==> src/rtl/mips_pkg.sv <==
// Shared types and constants for the instruction fetch stage.
package mips_pkg;

  localparam int          IF_ADDR_W = 32;
  localparam logic [31:0] NOP_INSTR = 32'h0000_0000;

  typedef enum logic [1:0] {
    IDLE = 2'd0,
    REQ  = 2'd1,
    FULL = 2'd2
  } fetch_state_e;

  typedef struct packed {
    logic [31:0]          instr;
    logic [IF_ADDR_W-1:0] pc4;
    logic                 valid;
  } ifid_t;

endpackage

==> src/rtl/ifid_reg.sv <==
// IF/ID pipeline register: flush beats load, otherwise holds.
import mips_pkg::*;

module ifid_reg #(
  parameter logic [31:0] NOP_INSTR = mips_pkg::NOP_INSTR
) (
  input  logic  clk,
  input  logic  reset,
  input  logic  load_i,
  input  logic  flush_i,
  input  ifid_t d_i,
  output ifid_t q_o
);

  ifid_t bubble;
  ifid_t ifid_q;

  assign bubble = '{instr: NOP_INSTR, pc4: '0, valid: 1'b0};

  always_ff @(posedge clk or negedge reset) begin
    if (!reset) begin
      ifid_q <= bubble;
    end else if (flush_i) begin
      ifid_q <= bubble;
    end else if (load_i) begin
      ifid_q <= d_i;
    end
  end

  assign q_o = ifid_q;

endmodule

==> src/rtl/instr_fetch_unit.sv <==
// IF stage: fetches the word at PC, fills IF/ID, and stalls the PC via fetch_wait.
// state | meaning
// IDLE  | latch PC as next fetch address, no request
// REQ   | request outstanding, address held until ack
// FULL  | fetched word parked in holding buffer, waiting for the pipe to advance
import mips_pkg::*;

module instr_fetch_unit #(
  parameter logic [31:0] NOP_INSTR = mips_pkg::NOP_INSTR,
  parameter int          ADDR_W    = 32
) (
  input  logic              clk,
  input  logic              reset,
  input  logic [ADDR_W-1:0] PC,
  input  logic              datastall,
  input  logic              controlstall,
  input  logic              branch_enable,
  input  logic              jump_enable,
  output logic              imem_req,
  output logic [ADDR_W-1:0] imem_addr,
  input  logic              imem_ack,
  input  logic [31:0]       imem_rdata,
  output logic [31:0]       ifid_instr,
  output logic [ADDR_W-1:0] ifid_pc4,
  output logic              ifid_valid,
  output logic              fetch_wait
);

  localparam logic [ADDR_W-1:0] FOUR = ADDR_W'(4);

  fetch_state_e      state_q, state_d;
  logic [ADDR_W-1:0] addr_q, addr_d;
  logic              kill_q, kill_d;
  ifid_t             buf_q, buf_d;
  ifid_t             ifid_d, ifid_q;
  logic              ifid_load;
  logic              redirect, advance;
  logic [ADDR_W-1:0] pc_al, pc_al4, addr4;

  assign redirect = branch_enable | jump_enable;
  assign advance  = datastall & controlstall & ~redirect;
  assign pc_al    = {PC[ADDR_W-1:2], 2'b00};
  assign pc_al4   = pc_al + FOUR;
  assign addr4    = addr_q + FOUR;

  always_ff @(posedge clk or negedge reset) begin
    if (!reset) begin
      state_q <= IDLE;
      addr_q  <= '0;
      kill_q  <= 1'b0;
      buf_q   <= '{instr: NOP_INSTR, pc4: '0, valid: 1'b0};
    end else begin
      state_q <= state_d;
      addr_q  <= addr_d;
      kill_q  <= kill_d;
      buf_q   <= buf_d;
    end
  end

  always_comb begin
    state_d   = state_q;
    addr_d    = addr_q;
    kill_d    = kill_q;
    buf_d     = buf_q;
    ifid_load = 1'b0;
    ifid_d    = buf_q;
    case (state_q)
      IDLE: begin
        state_d = REQ;
        addr_d  = pc_al;
      end
      REQ: begin
        if (imem_ack) begin
          kill_d = 1'b0;
          if (kill_q || redirect) begin
            addr_d = pc_al;
          end else if (advance) begin
            ifid_load = 1'b1;
            ifid_d    = '{instr: imem_rdata, pc4: addr4, valid: 1'b1};
            addr_d    = pc_al4;
          end else begin
            buf_d   = '{instr: imem_rdata, pc4: addr4, valid: 1'b1};
            state_d = FULL;
          end
        end else if (redirect) begin
          kill_d = 1'b1;
        end
      end
      FULL: begin
        if (redirect) begin
          state_d = REQ;
          addr_d  = pc_al;
        end else if (advance) begin
          // PC still points at the buffered word; it steps past it this edge
          ifid_load = 1'b1;
          state_d   = REQ;
          addr_d    = pc_al4;
        end
      end
      default: state_d = IDLE;
    endcase
  end

  ifid_reg #(.NOP_INSTR(NOP_INSTR)) u_ifid_reg (
    .clk     (clk),
    .reset   (reset),
    .load_i  (ifid_load),
    .flush_i (redirect),
    .d_i     (ifid_d),
    .q_o     (ifid_q)
  );

  assign imem_req   = (state_q == REQ);
  assign imem_addr  = {addr_q[ADDR_W-1:2], 2'b00};
  assign fetch_wait = ~ifid_load;
  assign ifid_instr = ifid_q.instr;
  assign ifid_pc4   = ifid_q.pc4;
  assign ifid_valid = ifid_q.valid;

endmodule
==> config.mk <==
export PLATFORM = asap7
export DESIGN_NAME = instr_fetch_unit
export DESIGN_NICKNAME = d
export VERILOG_FILES = /design/src/rtl/mips_pkg.sv /design/src/rtl/ifid_reg.sv /design/src/rtl/instr_fetch_unit.sv
export SDC_FILE = /design/constraint.sdc
export NUM_CORES = 1
export LEC_CHECK = 0
export ABC_AREA = 1
export BUFFER_PORTS_ARGS = -buffer_cell BUFx2_ASAP7_75t_R
export CAP_MARGIN = 20
export CORE_UTILIZATION = 53
export CORNER = BC
export DETAILED_ROUTE_END_ITERATION = 16
export PLACE_DENSITY = 0.79
export SLEW_MARGIN = 15
export SYNTH_ARGS = -nofsm -noshare
export SYNTH_HDL_FRONTEND = slang
export SYNTH_SLANG_ARGS = --single-unit
==> constraint.sdc <==
# times in ps, capacitances in fF
create_clock -name clk -period 240 [get_ports clk]
set_clock_uncertainty 15 [all_clocks]
set_input_delay 24 -clock clk [delete_from_list [all_inputs] [get_ports clk]]
set_output_delay 24 -clock clk [all_outputs]
set_load 1 [all_outputs]
Word-level counts from Yosys, hierarchy flattened
Index checks and enable logic that the tools add are counted.
{"block": "totals", "word_cells": 57, "ff_bits": 165, "input_bits": 71, "output_inout_bits": 99}
{"block": "op_classes", "n_reduce_logical": 9, "mux": 24, "n_eq_ne": 6, "bitwise": 7, "addsub": 2}
{"cell": "$mux 65", "count": 6}
{"cell": "$mux 32", "count": 4}
{"cell": "$pmux 32 s3", "count": 1}
{"cell": "$add 32x3->32 const B", "count": 2}
{"cell": "$mux 2", "count": 5}
{"cell": "$reduce_and 4->1", "count": 2}
{"cell": "$mux 1", "count": 6}
{"cell": "$pmux 2 s3", "count": 1}
{"cell": "$ne 2x2->1 const B", "count": 2}
{"cell": "$not 1->1", "count": 4}
{"cell": "$reduce_and 2->1", "count": 2}
{"cell": "$reduce_bool 2->1", "count": 2}
{"cell": "$ne 3x3->1 const B", "count": 1}
{"cell": "$reduce_bool 3->1", "count": 1}
{"cell": "$and 1x1->1", "count": 2}
{"cell": "$eq 2x1->1 const B", "count": 1}
{"cell": "$eq 2x2->1 const B", "count": 1}
{"cell": "$logic_not 2->1", "count": 1}
{"cell": "$ne 2x1->1 const B", "count": 1}
{"cell": "$pmux 1 s2", "count": 1}
{"cell": "$logic_or 1x1->1", "count": 1}
{"cell": "$or 1x1->1", "count": 1}

Longest topological paths before layout
Gate-level depths: netlist (run 1).
{"block": "logic_depth", "word_depth": 9, "depth_mapped": 11, "ltp_nobuf": 10}

Cells and area by module
Synthesis (run 1) repeated with hierarchy kept, for this count alone.
{"block": "hier_totals", "cells_unflattened": 1205, "area_unflattened_um2": 159.972}
{"mod": "instr_fetch_unit", "seq_area_each_um2": 37.908, "cells_per_inst": 855, "area_each_um2": 105.501, "instances": 1}
{"mod": "ifid_reg", "seq_area_each_um2": 24.640, "cells_per_inst": 350, "area_each_um2": 54.471, "instances": 1}

Worst setup path after synthesis (run 1)
OpenSTA, ideal clock, no wires.
{"block": "synth_path", "path_kind": "register to register", "start": "register state_q[0]", "end": "register addr_q[10]", "synth_period_minus_slack_ps": 242.4, "setup_slack_ps": -2.4, "stages_incl_launch_ff": 11, "required_time_ps": 209.9, "path_buffers": 1, "arrival_time_ps": 212.3, "setup_time_ps": 15.1, "cell_sequence": "DFFASRHQNx1 -> INVx3 -> NOR2x1 -> NAND2x1 -> OAI21x1 -> NAND2x1 -> NAND2x2 -> INVx3 -> BUFx6f -> AOI21x1 -> AOI21x1"}
{"block": "synth_between", "elab_chain_cells": 3, "word_cells_on_any_way": 7, "cone_classes": "eq/ne (3); mux (1); reduce/logical (3)"}
{"item": "from (decl)", "line_no": "instr_fetch_unit.sv:31", "rtl": "fetch_state_e state_q, state_d;"}
{"item": "from (signal assigned)", "line_no": "instr_fetch_unit.sv:53", "rtl": "state_q <= state_d;"}
{"item": "$eq 2x1->1, or another cell as far along", "line_no": "instr_fetch_unit.sv:67", "rtl": "case (state_q)"}
{"item": "$ne 2x1->1 (no line) or $reduce_bool 3->1 (tied branches)"}
{"item": "$reduce_and 2->1 (no line)"}
{"item": "to (signal assigned)", "line_no": "instr_fetch_unit.sv:54", "rtl": "addr_q <= addr_d;"}
{"item": "to (decl)", "line_no": "instr_fetch_unit.sv:32", "rtl": "logic [ADDR_W-1:0] addr_q, addr_d;"}
Several ways; a longest one is shown, not always the timed one.
A chain may end at the register's enable or synchronous reset.

Worst setup path after layout (run 1)
{"block": "layout_path", "start": "register state_q[0]", "end": "output fetch_wait"}
{"block": "layout_between", "elab_chain_cells": 3, "word_cells_on_any_way": 4, "cone_classes": "eq/ne (2); mux (1); bitwise (1)"}
{"item": "$eq 2x2->1 or $eq 2x1->1 (tied branches)", "line_no": "instr_fetch_unit.sv:67"}
{"item": "$pmux 1 s2 (*)", "line_no": "instr_fetch_unit.sv:67"}
{"item": "$not 1->1 (*)", "line_no": "instr_fetch_unit.sv:115", "rtl": "assign fetch_wait = ~ifid_load;"}
{"item": "to (decl)", "line_no": "instr_fetch_unit.sv:26", "rtl": "output logic fetch_wait"}
Every way passes the cells marked *; elsewhere a longest branch is shown, timed or not.

==> results of run 1 <==
## placed cells by master, fill, tap and decap left out, types with 3 or more instances in the layout
master	n
BUFx2	359
INVx1	186
DFFASRHQNx1	165
TIEHIx1	165
NAND2x1	129
AO21x1	125
NOR2x1	100
AND3x1	56
OAI21x1	56
AOI21x1	48
BUFx3	45
AND2x2	36
AO32x1	33
NAND3x1	24
XOR2x2	19
OA21x2	18
BUFx10	17
BUFx6f	14
OR4x1	9
OAI22x1	9
AO22x1	9
NOR2x2	7
NAND2x2	7
NOR3x1	7
AOI22x1	7
INVx2	5
INVx4	5
OR2x2	5
INVx5	5
AND4x1	5
INVx3	4
BUFx4f	3
## power groups by stage
stage / Combinational [mW] / Clock [mW] / Sequential, mW
after detailed placement: 1.83 / 0 / 1.54
after global routing: 2.04 / 0.940 / 1.54
final: 1.95 / 0.906 / 1.52
after CTS: 1.93 / 0.910 / 1.52
after global placement: 1.82 / 0 / 1.54
after floorplan: 1.42 / 0 / 1.52
## worst max-delay path, stage by stage (launching register included)
cell         delay (ps)
DFFASRHQNx1          56
NOR2x2               17
NAND2x2              13
NOR2x2               11
NAND2x2              13
NAND2x2               9
INVx2                10
BUFx6f               13
## sequential cells by signal (all words and copies together) (netlist names)
name / cells
u_ifid_reg.q_o: 65
state_q: 2
kill_q: 1
addr_q: 32
buf_q: 65
## layout make-up
type,count,area share
well taps,122,0.0183
repair buffers,422,0.170
inverters,196,0.0454
tie cells,167,0.0375
clock buffers,21,0.0199
flip-flops and latches,165,0.321
multi-input cells,719,0.380
clock inverters,11,0.00787
## cells by family after synthesis
group | after synthesis
xor+xnor | 21
flops | 165
other cells | 2
simple gates | 389
compound gates | 309
buf+inv | 251
## worst max-delay path by stage
stage | slack [ps] | cells after the start | end | startpoint
final | -8 | 7 | fetch_wait | state_q[0]$_DFFE_PN0P_
after global placement | 3 | 8 | u_ifid_reg.q_o[8]$_DFFE_PN0P_ | state_q[0]$_DFFE_PN0P_
after CTS | -14 | 8 | fetch_wait | state_q[0]$_DFFE_PN0P_
after detailed placement | -2 | 8 | u_ifid_reg.q_o[8]$_DFFE_PN0P_ | state_q[0]$_DFFE_PN0P_
after global routing | -14 | 7 | fetch_wait | state_q[0]$_DFFE_PN0P_
after floorplan | -2 | 10 | addr_q[5]$_DFFE_PN0P_ | state_q[0]$_DFFE_PN0P_
## routing by layer
| metal | vias up | track usage | routed length [um] |
|---|---|---|---|
| M7 | - | 0 | 0 |
| M2 | 6483 | 0.286 | 1190 |
| M6 | 0 | 0 | 0 |
| M5 | 0 | 0.0266 | 109 |
| M4 | 130 | 0.0307 | 450 |
| M1 | 4628 | - | - |
| M3 | 980 | 0.257 | 1820 |
## per-stage QoR
| stage | std cells | setup TNS [ps] | util | cell area (sq um) |
|---|---|---|---|---|
| 2_1_floorplan | 1302 | -2.30 | - | 157 |
| 3_3_place_gp | 1585 | 0 | 0.628 | 173 |
| 3_5_place_dp | 1585 | -1.62 | 0.628 | 173 |
| 4_1_cts | 1817 | -13.5 | 0.701 | 193 |
| 5_1_grt | 1823 | -37.5 | 0.706 | 195 |
| 6_report | 1823 | -21.9 | 0.706 | 195 |
## synth_stat cells, types with 8 or more instances
library cell  count  share of area
AND2x2           36          0.021
NAND3x1          25          0.027
BUFx3            10         0.0058
BUFx2            36          0.018
AO21x1          125          0.073
INVx1           188          0.055
DFFASRHQNx1     165           0.42
OA21x2           18          0.012
XOR2x2           19          0.020
AOI21x1          48          0.037
OAI21x1          56          0.044
AO32x1           33          0.026
AO22x1            9         0.0079
OR4x1             9         0.0061
OAI22x1           9         0.0088
NAND2x1         130          0.076
BUFx6f            8         0.0078
NOR2x1          102          0.060
AND3x1           56          0.033
## timing repair
action	CTS	global route
resized for setup	6	19
hold endpoints to repair	260	0
setup endpoints to repair	7	98
pin swaps	5	7
setup buffers	6	5
gates cloned	0	2
hold buffers	194	0
==> results.py, run 1 <==
metrics = {
    "clock_tree": {
        "cts_tree": "built",
        "root_buffer": "BUFx4",
        "clock_sinks": 165,
        "clock_latency_ps": 64,
        "cts_buffer_depth": 2,
        "cts_buffers": 17,
        "htreeDepth": 4,
        "clkTransAtPathRegs_ps": 14,
    },
    "synthesis": {
        "ys_async_sr_fraction": 1.00,
        "ys_ff_latch": 165,
        "avgSynthCellArea_sq_um": 0.132,
        "synth-compound-area-share": 0.220,
        "synth-main-ff-cell": "DFFASRHQNx1",
        "synth_xor_area_frac": 0.0225,
        "synthAdderAreaFrac": 0,
        "yosysSeqAreaShare": 0.418,
        "yosysWarnings": 1,
        "synth_comb_area_leader": "simple AND/OR/NAND/NOR gates",
        "yosysUniqueCellTypes": 35,
        "synthCells": 1137,
        "synth-simple-area-share": 0.249,
        "mappedNetlistArea_sq_um": 150,
    },
    "outcome": {
        "status": "finished, violations left",
        "violations": "negative setup slack",
    },
    "timing": {
        "finalHoldViolations": 0,
        "holdWs_ps": 2.46,
        "period_needed_ps": 248,
        "fin_crit_sh": 1.03,
        "slew_viol_final": 0,
        "worstMarginPinSlew_ps": 91.4,
        "relSlewSlack": 0.714,
        "setup_ws_ps": -7.81,
        "timing.fmax_mhz": 4040,
        "finalSetupViolations": 8,
        "rsz0062_at_grt": "yes",
    },
    "power": {
        "seq_power_share": 0.348,
        "combPwrFrac": 0.446,
        "power_frac_clock": 0.207,
        "power_mw": 4.38,
        "peakVddDrop_uv": 8880,
        "power_leakage_nw": 102,
        "switchingPower_mw": 1.75,
        "intPower_mw": 2.63,
        "netSwitchingFraction": 0.399,
        "power_per_cell_area_nw_per_um2": 22500,
    },
    "routing": {
        "drt_iter0_drc": 283,
        "avgRoutedWirePerCell_um": 1.95,
        "drt_pass1_iterations": 4,
        "vias_per_cell": 6.70,
        "totalWireLength_um": 3560,
        "vias": 12200,
        "drcViolationCount": 0,
        "ant_nets": 0,
    },
    "min_path": {
        "min_path_type": "input pin to async pin",
    },
    "critical_path": {
        "crit_fanout": 3,
        "reg2reg_setup_slack_ps": -3,
        "cp_data_arrival_time_ps": 209,
        "rr_endpoint": "u_ifid_reg.q_o[27]$_DFFE_PN0P_",
        "cp.required_ps": 201,
        "crit_path_start_kind": "register",
        "worstSetupPathType": "register to primary output",
        "worstSetupEndpointType": "primary output",
        "reg2reg_depth": 9,
        "r2r_start": "state_q[0]$_DFFE_PN0P_",
    },
    "global_route": {
        "first_global_vias": 11200,
        "track_usage": 0.123,
        "grt-ovfl-total": 0,
        "grt_pass1_wl_um": 5520,
        "grt_max_degree": 48,
    },
    "final_layout": {
        "synthToLayoutAreaGrowth_pct": 30.0,
        "nFillCells": 1345,
        "ff_latch_area_sq_um": 62.5,
        "layout.nets": 1759,
        "multiInputGateArea_sq_um": 73.8,
        "antennaDiodeCount": 0,
        "drive_above_1_share": 0.330,
    },
    "place": {
        "dpl_worst_slack_ps": -1.62,
        "io_buffers": 165,
        "gp_congestion": 0.562,
        "dpl.hpwl_um": 2540,
    },
    "die": {
        "fp.dieW_um": 18.8,
        "io_pins": 170,
        "row_count": 61,
        "die_area_sq_um": 354,
        "initial_core_util": 0.543,
        "fp.coreArea_sq_um": 276,
        "dieHeight_um": 18.8,
    },
    "flow_run": {
        "max_cap_viol_count": 0,
    },
}
(Power assumes the default switching activity.)
==> inputs of run 2 (changes only) <==
--- a/config.mk
+++ b/config.mk
@@ -8,10 +8,12 @@
 export ABC_AREA = 1
 export BUFFER_PORTS_ARGS = -buffer_cell BUFx2_ASAP7_75t_R
 export CAP_MARGIN = 20
-export CORE_UTILIZATION = 53
+export CELL_PAD_IN_SITES_DETAIL_PLACEMENT = 1
+export CELL_PAD_IN_SITES_GLOBAL_PLACEMENT = 2
+export CORE_UTILIZATION = 35
 export CORNER = BC
 export DETAILED_ROUTE_END_ITERATION = 16
-export PLACE_DENSITY = 0.79
+export PLACE_DENSITY_LB_ADDON = 0.1
 export SLEW_MARGIN = 15
 export SYNTH_ARGS = -nofsm -noshare
 export SYNTH_HDL_FRONTEND = slang
==> run 2 against run 1 <==
Against the previous run: the flow still finishes with violations (negative setup slack); non-clock buffer count up 58; first-iteration DRC count down 21%; flip-flop and latch count unchanged; core utilization down 22 points; wire length up 22%; total power up 6.4%; critical path type is now register to register.
==> results.py, run 2 (synthesized netlist as in run 1, its figures left out) <==
metrics = {
    "outcome": {
        "status": "finished, violations left",
        "violations": "negative setup slack",
    },
    "final_layout": {
        "layout.nets": 1818,
        "stdcell_area_sq_um": 204,
        "drive_above_1_share": 0.371,
        "antennaDiodeCount": 0,
        "nFillCells": 3076,
        "multiInputGateArea_sq_um": 76.0,
        "layout_common_cells": "390 x BUFx2, 186 x INVx1, 165 x DFFASRHQNx1, 165 x TIEHIx1, 125 x AO21x1",
        "synthToLayoutAreaGrowth_pct": 36.5,
        "finalNonFillerCells": 1912,
        "ff_latch_area_sq_um": 62.5,
        "layout_commonest_cell": "BUFx2",
    },
    "place": {
        "io_buffers": 165,
        "placed_cells": 1621,
        "dpl_worst_slack_ps": -11.2,
        "place_area_sq_um": 175,
        "gp_congestion": 0.572,
        "dpl.hpwl_um": 3070,
    },
    "die": {
        "io_pins": 170,
        "fp.dieW_um": 22.7,
        "die_area_sq_um": 514,
        "row_count": 76,
        "fp.coreArea_sq_um": 423,
        "initial_core_util": 0.354,
        "dieHeight_um": 22.7,
    },
    "global_route": {
        "grt-ovfl-total": 0,
        "first_global_vias": 11800,
        "grt_max_degree": 55,
        "track_usage": 0.101,
        "grt_pass1_wl_um": 6460,
    },
    "routing": {
        "vias_per_cell": 6.51,
        "m2Wirelength_um": 1850,
        "drcViolationCount": 0,
        "m3RoutedLength_um": 2110,
        "vias": 12500,
        "highest_layer": "M5",
        "ant_nets": 0,
        "drt_iter0_drc": 224,
        "drt_pass1_iterations": 4,
        "totalWireLength_um": 4350,
        "wl_m4_um": 285,
        "avgRoutedWirePerCell_um": 2.27,
    },
    "timing": {
        "worstMarginPinSlew_ps": 113,
        "period_needed_ps": 255,
        "setup_tns_ps": -442,
        "relSlewSlack": 0.646,
        "setup_ws_ps": -14.8,
        "timing.fmax_mhz": 3920,
        "finalSetupViolations": 72,
        "fin_crit_sh": 1.06,
        "rsz0062_at_grt": "yes",
        "finalHoldViolations": 0,
        "slew_viol_final": 0,
    },
    "critical_path": {
        "crit_path_start_kind": "register",
        "cp.required_ps": 274,
        "crit_fanout": 8,
        "worstSetupPathType": "register to register",
        "path_buf_inv": 5,
        "cp_data_arrival_time_ps": 289,
        "critPathMaxStageDelay_ps": 56,
        "reg2reg_setup_slack_ps": -15,
        "critical_path.slowest_cell": "DFFASRHQNx1",
        "worstSetupEndpointType": "register",
        "cp_cell_sequence": "INVx3, NOR2x1, BUFx3, NAND2x2, NAND2x2, BUFx3, BUFx6f, NOR2x2, BUFx12f, AO21x1, OAI21x1",
        "critPathTopFamily": "buffers and inverters",
    },
    "clock_tree": {
        "clock_sinks": 165,
        "cts_buffer_depth": 2,
        "root_buffer": "BUFx4",
        "htreeDepth": 4,
        "clock_latency_ps": 67,
        "cts_buffers": 17,
        "cts_tree": "built",
        "clkTransAtPathRegs_ps": 13,
    },
    "power": {
        "power_mw": 4.67,
        "peakVddDrop_uv": 7140,
        "power_per_cell_area_nw_per_um2": 22800,
        "power_leakage_nw": 112,
    },
    "min_path": {
        "min_path_type": "input pin to register",
    },
    "flow_run": {
        "max_cap_viol_count": 0,
    },
}
-- run 2: cell types whose count changed in the layout (fill, tap and decap cells not counted), moves of 4 or more --
cell / before / now
BUFx3: 45 / 59
BUFx6f: 14 / 19
BUFx2: 359 / 390
AO22x2: 0 / 6
NOR2x1: 100 / 96
NAND3x1: 24 / 20
AO22x1: 9 / 3
NOR2x2: 7 / 12
NAND3x2: 1 / 5
BUFx12: 0 / 4
NAND2x1: 129 / 111
NAND2x2: 7 / 25
-- run 2: worst paths after layout --
check | depth (start not counted) | startpoint | to
worst min-delay path | 6 | PC[16] | addr_q[16]$_DFFE_PN0P_
worst min register to register | 1 | buf_q[31]$_DFFE_PN0P_ | buf_q[31]$_DFFE_PN0P_
min in group asynchronous | 6 | reset | buf_q[56]$_DFFE_PN0P_
worst max-delay path | 11 | state_q[0]$_DFFE_PN0P_ | u_ifid_reg.q_o[21]$_DFFE_PN0P_
max in group asynchronous | 7 | reset | addr_q[23]$_DFFE_PN0P_
worst max register to register | 11 | state_q[0]$_DFFE_PN0P_ | u_ifid_reg.q_o[21]$_DFFE_PN0P_
-- run 2: per-stage QoR --
| stage | hold slack, ps | utilization |
|---|---|---|
| after CTS | 0.0531 | 0.467 |
| after detailed placement | 18.7 | 0.413 |
| final | 4.24 | 0.483 |
| after global placement | 18.1 | 0.413 |
| after global routing | 0.142 | 0.483 |
| after floorplan | -7.90 | - |
-- run 2: area by class of cell --
type,count,share of cell area
Clock inverter,7,0.00428
Tie cell,167,0.0358
Multi-Input combinational cell,720,0.372
Timing Repair Buffer,480,0.193
Sequential cell,165,0.306
Inverter,196,0.0437
Tap cell,152,0.0217
Clock buffer,25,0.0235
-- run 2: power breakdown --
group	internal (mW)	total (mW)	switching, mW
sequential	1.30	1.52	0.220
combinational	0.976	2.15	1.17
clock	0.574	1.00	0.428
total	2.85	4.67	1.82
-- run 2: what timing repair did --
item                                    CTS  global route
resized for setup                        13            88
cloned                                    2             8
pin swaps                                 6            67
hold endpoints to repair                226             3
endpoints found under the setup margin   10           122
setup buffers                             7            19
hold buffers                            223             4
-- run 2: layer usage --
metal  global-route usage  vias to the layer above
M7                      0                        -
M5                 0.0209                        0
M3                  0.200                      534
M4                 0.0251                      111
M2                  0.248                     7066
M6                      0                        0
M1                      -                     4743
-- run 2: worst min-delay path, delay by kind of cell --
kind / cells / cell delay (ps)
compound gates: 2 / 16
buf+inv: 4 / 53
==> inputs of run 3 (changes only) <==
--- a/config.mk
+++ b/config.mk
@@ -5,7 +5,6 @@
 export SDC_FILE = /design/constraint.sdc
 export NUM_CORES = 1
 export LEC_CHECK = 0
-export ABC_AREA = 1
 export BUFFER_PORTS_ARGS = -buffer_cell BUFx2_ASAP7_75t_R
 export CAP_MARGIN = 20
 export CELL_PAD_IN_SITES_DETAIL_PLACEMENT = 1
==> run 3 against run 2 <==
Against the previous run: the run still ends with negative setup slack unresolved; largest power group is now sequential cells; register-to-register slack improved by 4 ps; sequential power decreased by 26%; highest routed layer unchanged; total power decreased by 36%; sequential share of layout area increased by 4.2 points.
==> results.py, run 3 <==
metrics = {
    "critical_path": {
        "critPathTopFamily": "simple AND/OR/NAND/NOR gates",
        "critPathMaxStageDelay_ps": 42,
        "crit_fanout": 6,
        "worstSetupPathType": "register to register",
        "cp_cell_sequence": "OR5x1, OR4x2, OR3x2, OR3x1, AND2x2, AO222x2",
        "crit_path_start_kind": "register",
        "worstSetupEndpointType": "register",
        "cp.required_ps": 281,
        "critical_path.slowest_cell": "DFFASRHQNx1",
        "path_buf_inv": 0,
        "cp_data_arrival_time_ps": 292,
    },
    "synthesis": {
        "yosysWarnings": 1,
        "ys_async_sr_fraction": 1.00,
        "yosys-top-cells-area": "DFFASRHQNx1 50%, AO21x1 5.8%, INVx1 5.6%",
        "yosysSeqAreaShare": 0.498,
        "synth_top_area_frac": 0.498,
        "synth_commonest_cells": "165 x DFFASRHQNx1, 161 x INVx1, 84 x AO21x1",
        "mappedNetlistArea_sq_um": 126,
        "synth.most_common_cell": "DFFASRHQNx1",
        "yosysUniqueCellTypes": 38,
        "avgSynthCellArea_sq_um": 0.147,
        "ys_ff_latch": 165,
        "yosys.area.top_type": "DFFASRHQNx1",
        "synth-main-ff-cell": "DFFASRHQNx1",
        "synthCells": 857,
    },
    "die": {
        "row_count": 69,
        "die_area_sq_um": 439,
        "initial_core_util": 0.357,
        "fp.coreArea_sq_um": 352,
        "dieHeight_um": 20.9,
        "io_pins": 170,
        "fp.dieW_um": 20.9,
    },
    "final_layout": {
        "synthToLayoutAreaGrowth_pct": 42.9,
        "layout_commonest_cell": "BUFx2",
        "layout_common_cells": "398 x BUFx2, 165 x DFFASRHQNx1, 165 x TIEHIx1",
        "finalNonFillerCells": 1641,
        "antennaDiodeCount": 0,
        "layout.nets": 1562,
        "fin_util": 0.510,
        "stdcell_area_sq_um": 180,
        "nFillCells": 2512,
        "drive_above_1_share": 0.487,
    },
    "routing": {
        "wl_m4_um": 240,
        "drt_pass1_iterations": 4,
        "m3RoutedLength_um": 1730,
        "vias_per_cell": 6.47,
        "vias": 10600,
        "avgRoutedWirePerCell_um": 2.07,
        "m2Wirelength_um": 1340,
        "ant_nets": 0,
        "drt_iter0_drc": 152,
        "totalWireLength_um": 3400,
        "drcViolationCount": 0,
    },
    "min_path": {
        "min_path_type": "input pin to register",
    },
    "place": {
        "dpl.hpwl_um": 2370,
        "dpl_worst_slack_ps": -17.6,
        "gp_congestion": 0.535,
        "place_area_sq_um": 154,
        "placed_cells": 1356,
        "io_buffers": 165,
    },
    "power": {
        "power_leakage_nw": 98.0,
        "power_per_cell_area_nw_per_um2": 16600,
        "peakVddDrop_uv": 6460,
    },
    "timing": {
        "relSlewSlack": 0.720,
        "worstMarginPinSlew_ps": 89.5,
        "timing.fmax_mhz": 3990,
        "finalHoldViolations": 0,
        "setup_tns_ps": -113,
        "slew_viol_final": 0,
        "fin_crit_sh": 1.05,
        "period_needed_ps": 251,
        "setup_ws_ps": -10.9,
        "finalSetupViolations": 20,
        "rsz0062_at_grt": "yes",
    },
    "global_route": {
        "grt_max_degree": 43,
        "track_usage": 0.0950,
        "grt-ovfl-total": 0,
        "grt_pass1_wl_um": 5270,
        "first_global_vias": 10200,
    },
    "clock_tree": {
        "root_buffer": "BUFx4",
        "clock_sinks": 165,
        "cts_buffers": 17,
        "cts_tree": "built",
        "clkTransAtPathRegs_ps": 14,
        "cts_buffer_depth": 2,
        "htreeDepth": 4,
        "clock_latency_ps": 64,
    },
    "outcome": {
        "violations": "negative setup slack",
        "status": "finished, violations left",
    },
    "flow_run": {
        "max_cap_viol_count": 0,
    },
}
-- run 3: layer usage --
metal	track usage	up-vias	share of wire
M7	0	-	0
M6	0	0	0
M5	0.0212	0	0.025
M4	0.0230	93	0.071
M3	0.202	490	0.51
M2	0.216	6028	0.39
M1	-	4001	-
-- run 3: worst paths after layout --
| check | cells after the start | slack (ps) | endpoint | start |
|---|---|---|---|---|
| setup / recovery | 6 | -11 | u_ifid_reg.q_o[27]$_DFFE_PN0P_ | addr_q[6]$_DFFE_PN0P_ |
| hold / removal | 5 | 4 | addr_q[25]$_DFFE_PN0P_ | PC[25] |
| setup reg to reg | 6 | -11 | u_ifid_reg.q_o[27]$_DFFE_PN0P_ | addr_q[6]$_DFFE_PN0P_ |
| hold reg to reg | 1 | 23 | buf_q[0]$_DFFE_PN0P_ | buf_q[0]$_DFFE_PN0P_ |
| max in group asynchronous | 7 | 123 | addr_q[25]$_DFFE_PN0P_ | reset |
| min in group asynchronous | 6 | 12 | u_ifid_reg.q_o[23]$_DFFE_PN0P_ | reset |
-- run 3: layout make-up --
class                      instances  area (sq um)  area share
sequential                       165          62.5       0.348
timing repair buffer             508          40.7       0.227
clock buffer                      26          4.97      0.0277
tie                              167          7.30      0.0407
multi-input combinational        471          52.5       0.292
tap                              138          4.02      0.0224
inverter                         161          7.09      0.0395
clock inverter                     5         0.408     0.00227
-- run 3: cells by family (layout without fill, tap and decap cells) --
| logic type | count (synthesis) | count (layout) | synth area share |
|---|---|---|---|
| AO/OA/AOI/OAI | 226 | 226 | 0.213 |
| buffers and inverters | 219 | 700 | 0.0905 |
| AND/OR/NAND/NOR | 212 | 212 | 0.155 |
| flip-flops | 165 | 165 | 0.498 |
| XOR/XNOR | 33 | 33 | 0.0425 |
| other | 2 | 167 | 0.000696 |
-- run 3: stage by stage --
stage	hold WS [ps]	power, mW
global placement	19.0	1.90
floorplan	-7.90	1.68
detailed placement	20.6	1.91
CTS	0.165	2.98
global route	0.197	3.08
finish	3.70	2.98
-- run 3: timing repair --
item,4_1_cts,5_1_grt
gates resized for setup,6,13
endpoints found under the setup margin,27,61
cloned,0,3
hold buffers,231,4
pin swaps,11,22
hold endpoints to repair,228,4
setup buffers,12,6
-- run 3: worst register-to-register path, delay by kind of cell, from the launching register on --
family / cells / stage delay, ps
simple gates: 5 / 158
flops: 1 / 42
compound gates: 1 / 29
-- run 3: report_power, final --
group | leakage (nW) | internal [mW] | switching (mW)
clock network | 4.96 | 0.582 | 0.396
logic | 74.9 | 0.471 | 0.416
registers | 18.2 | 1.02 | 0.0936
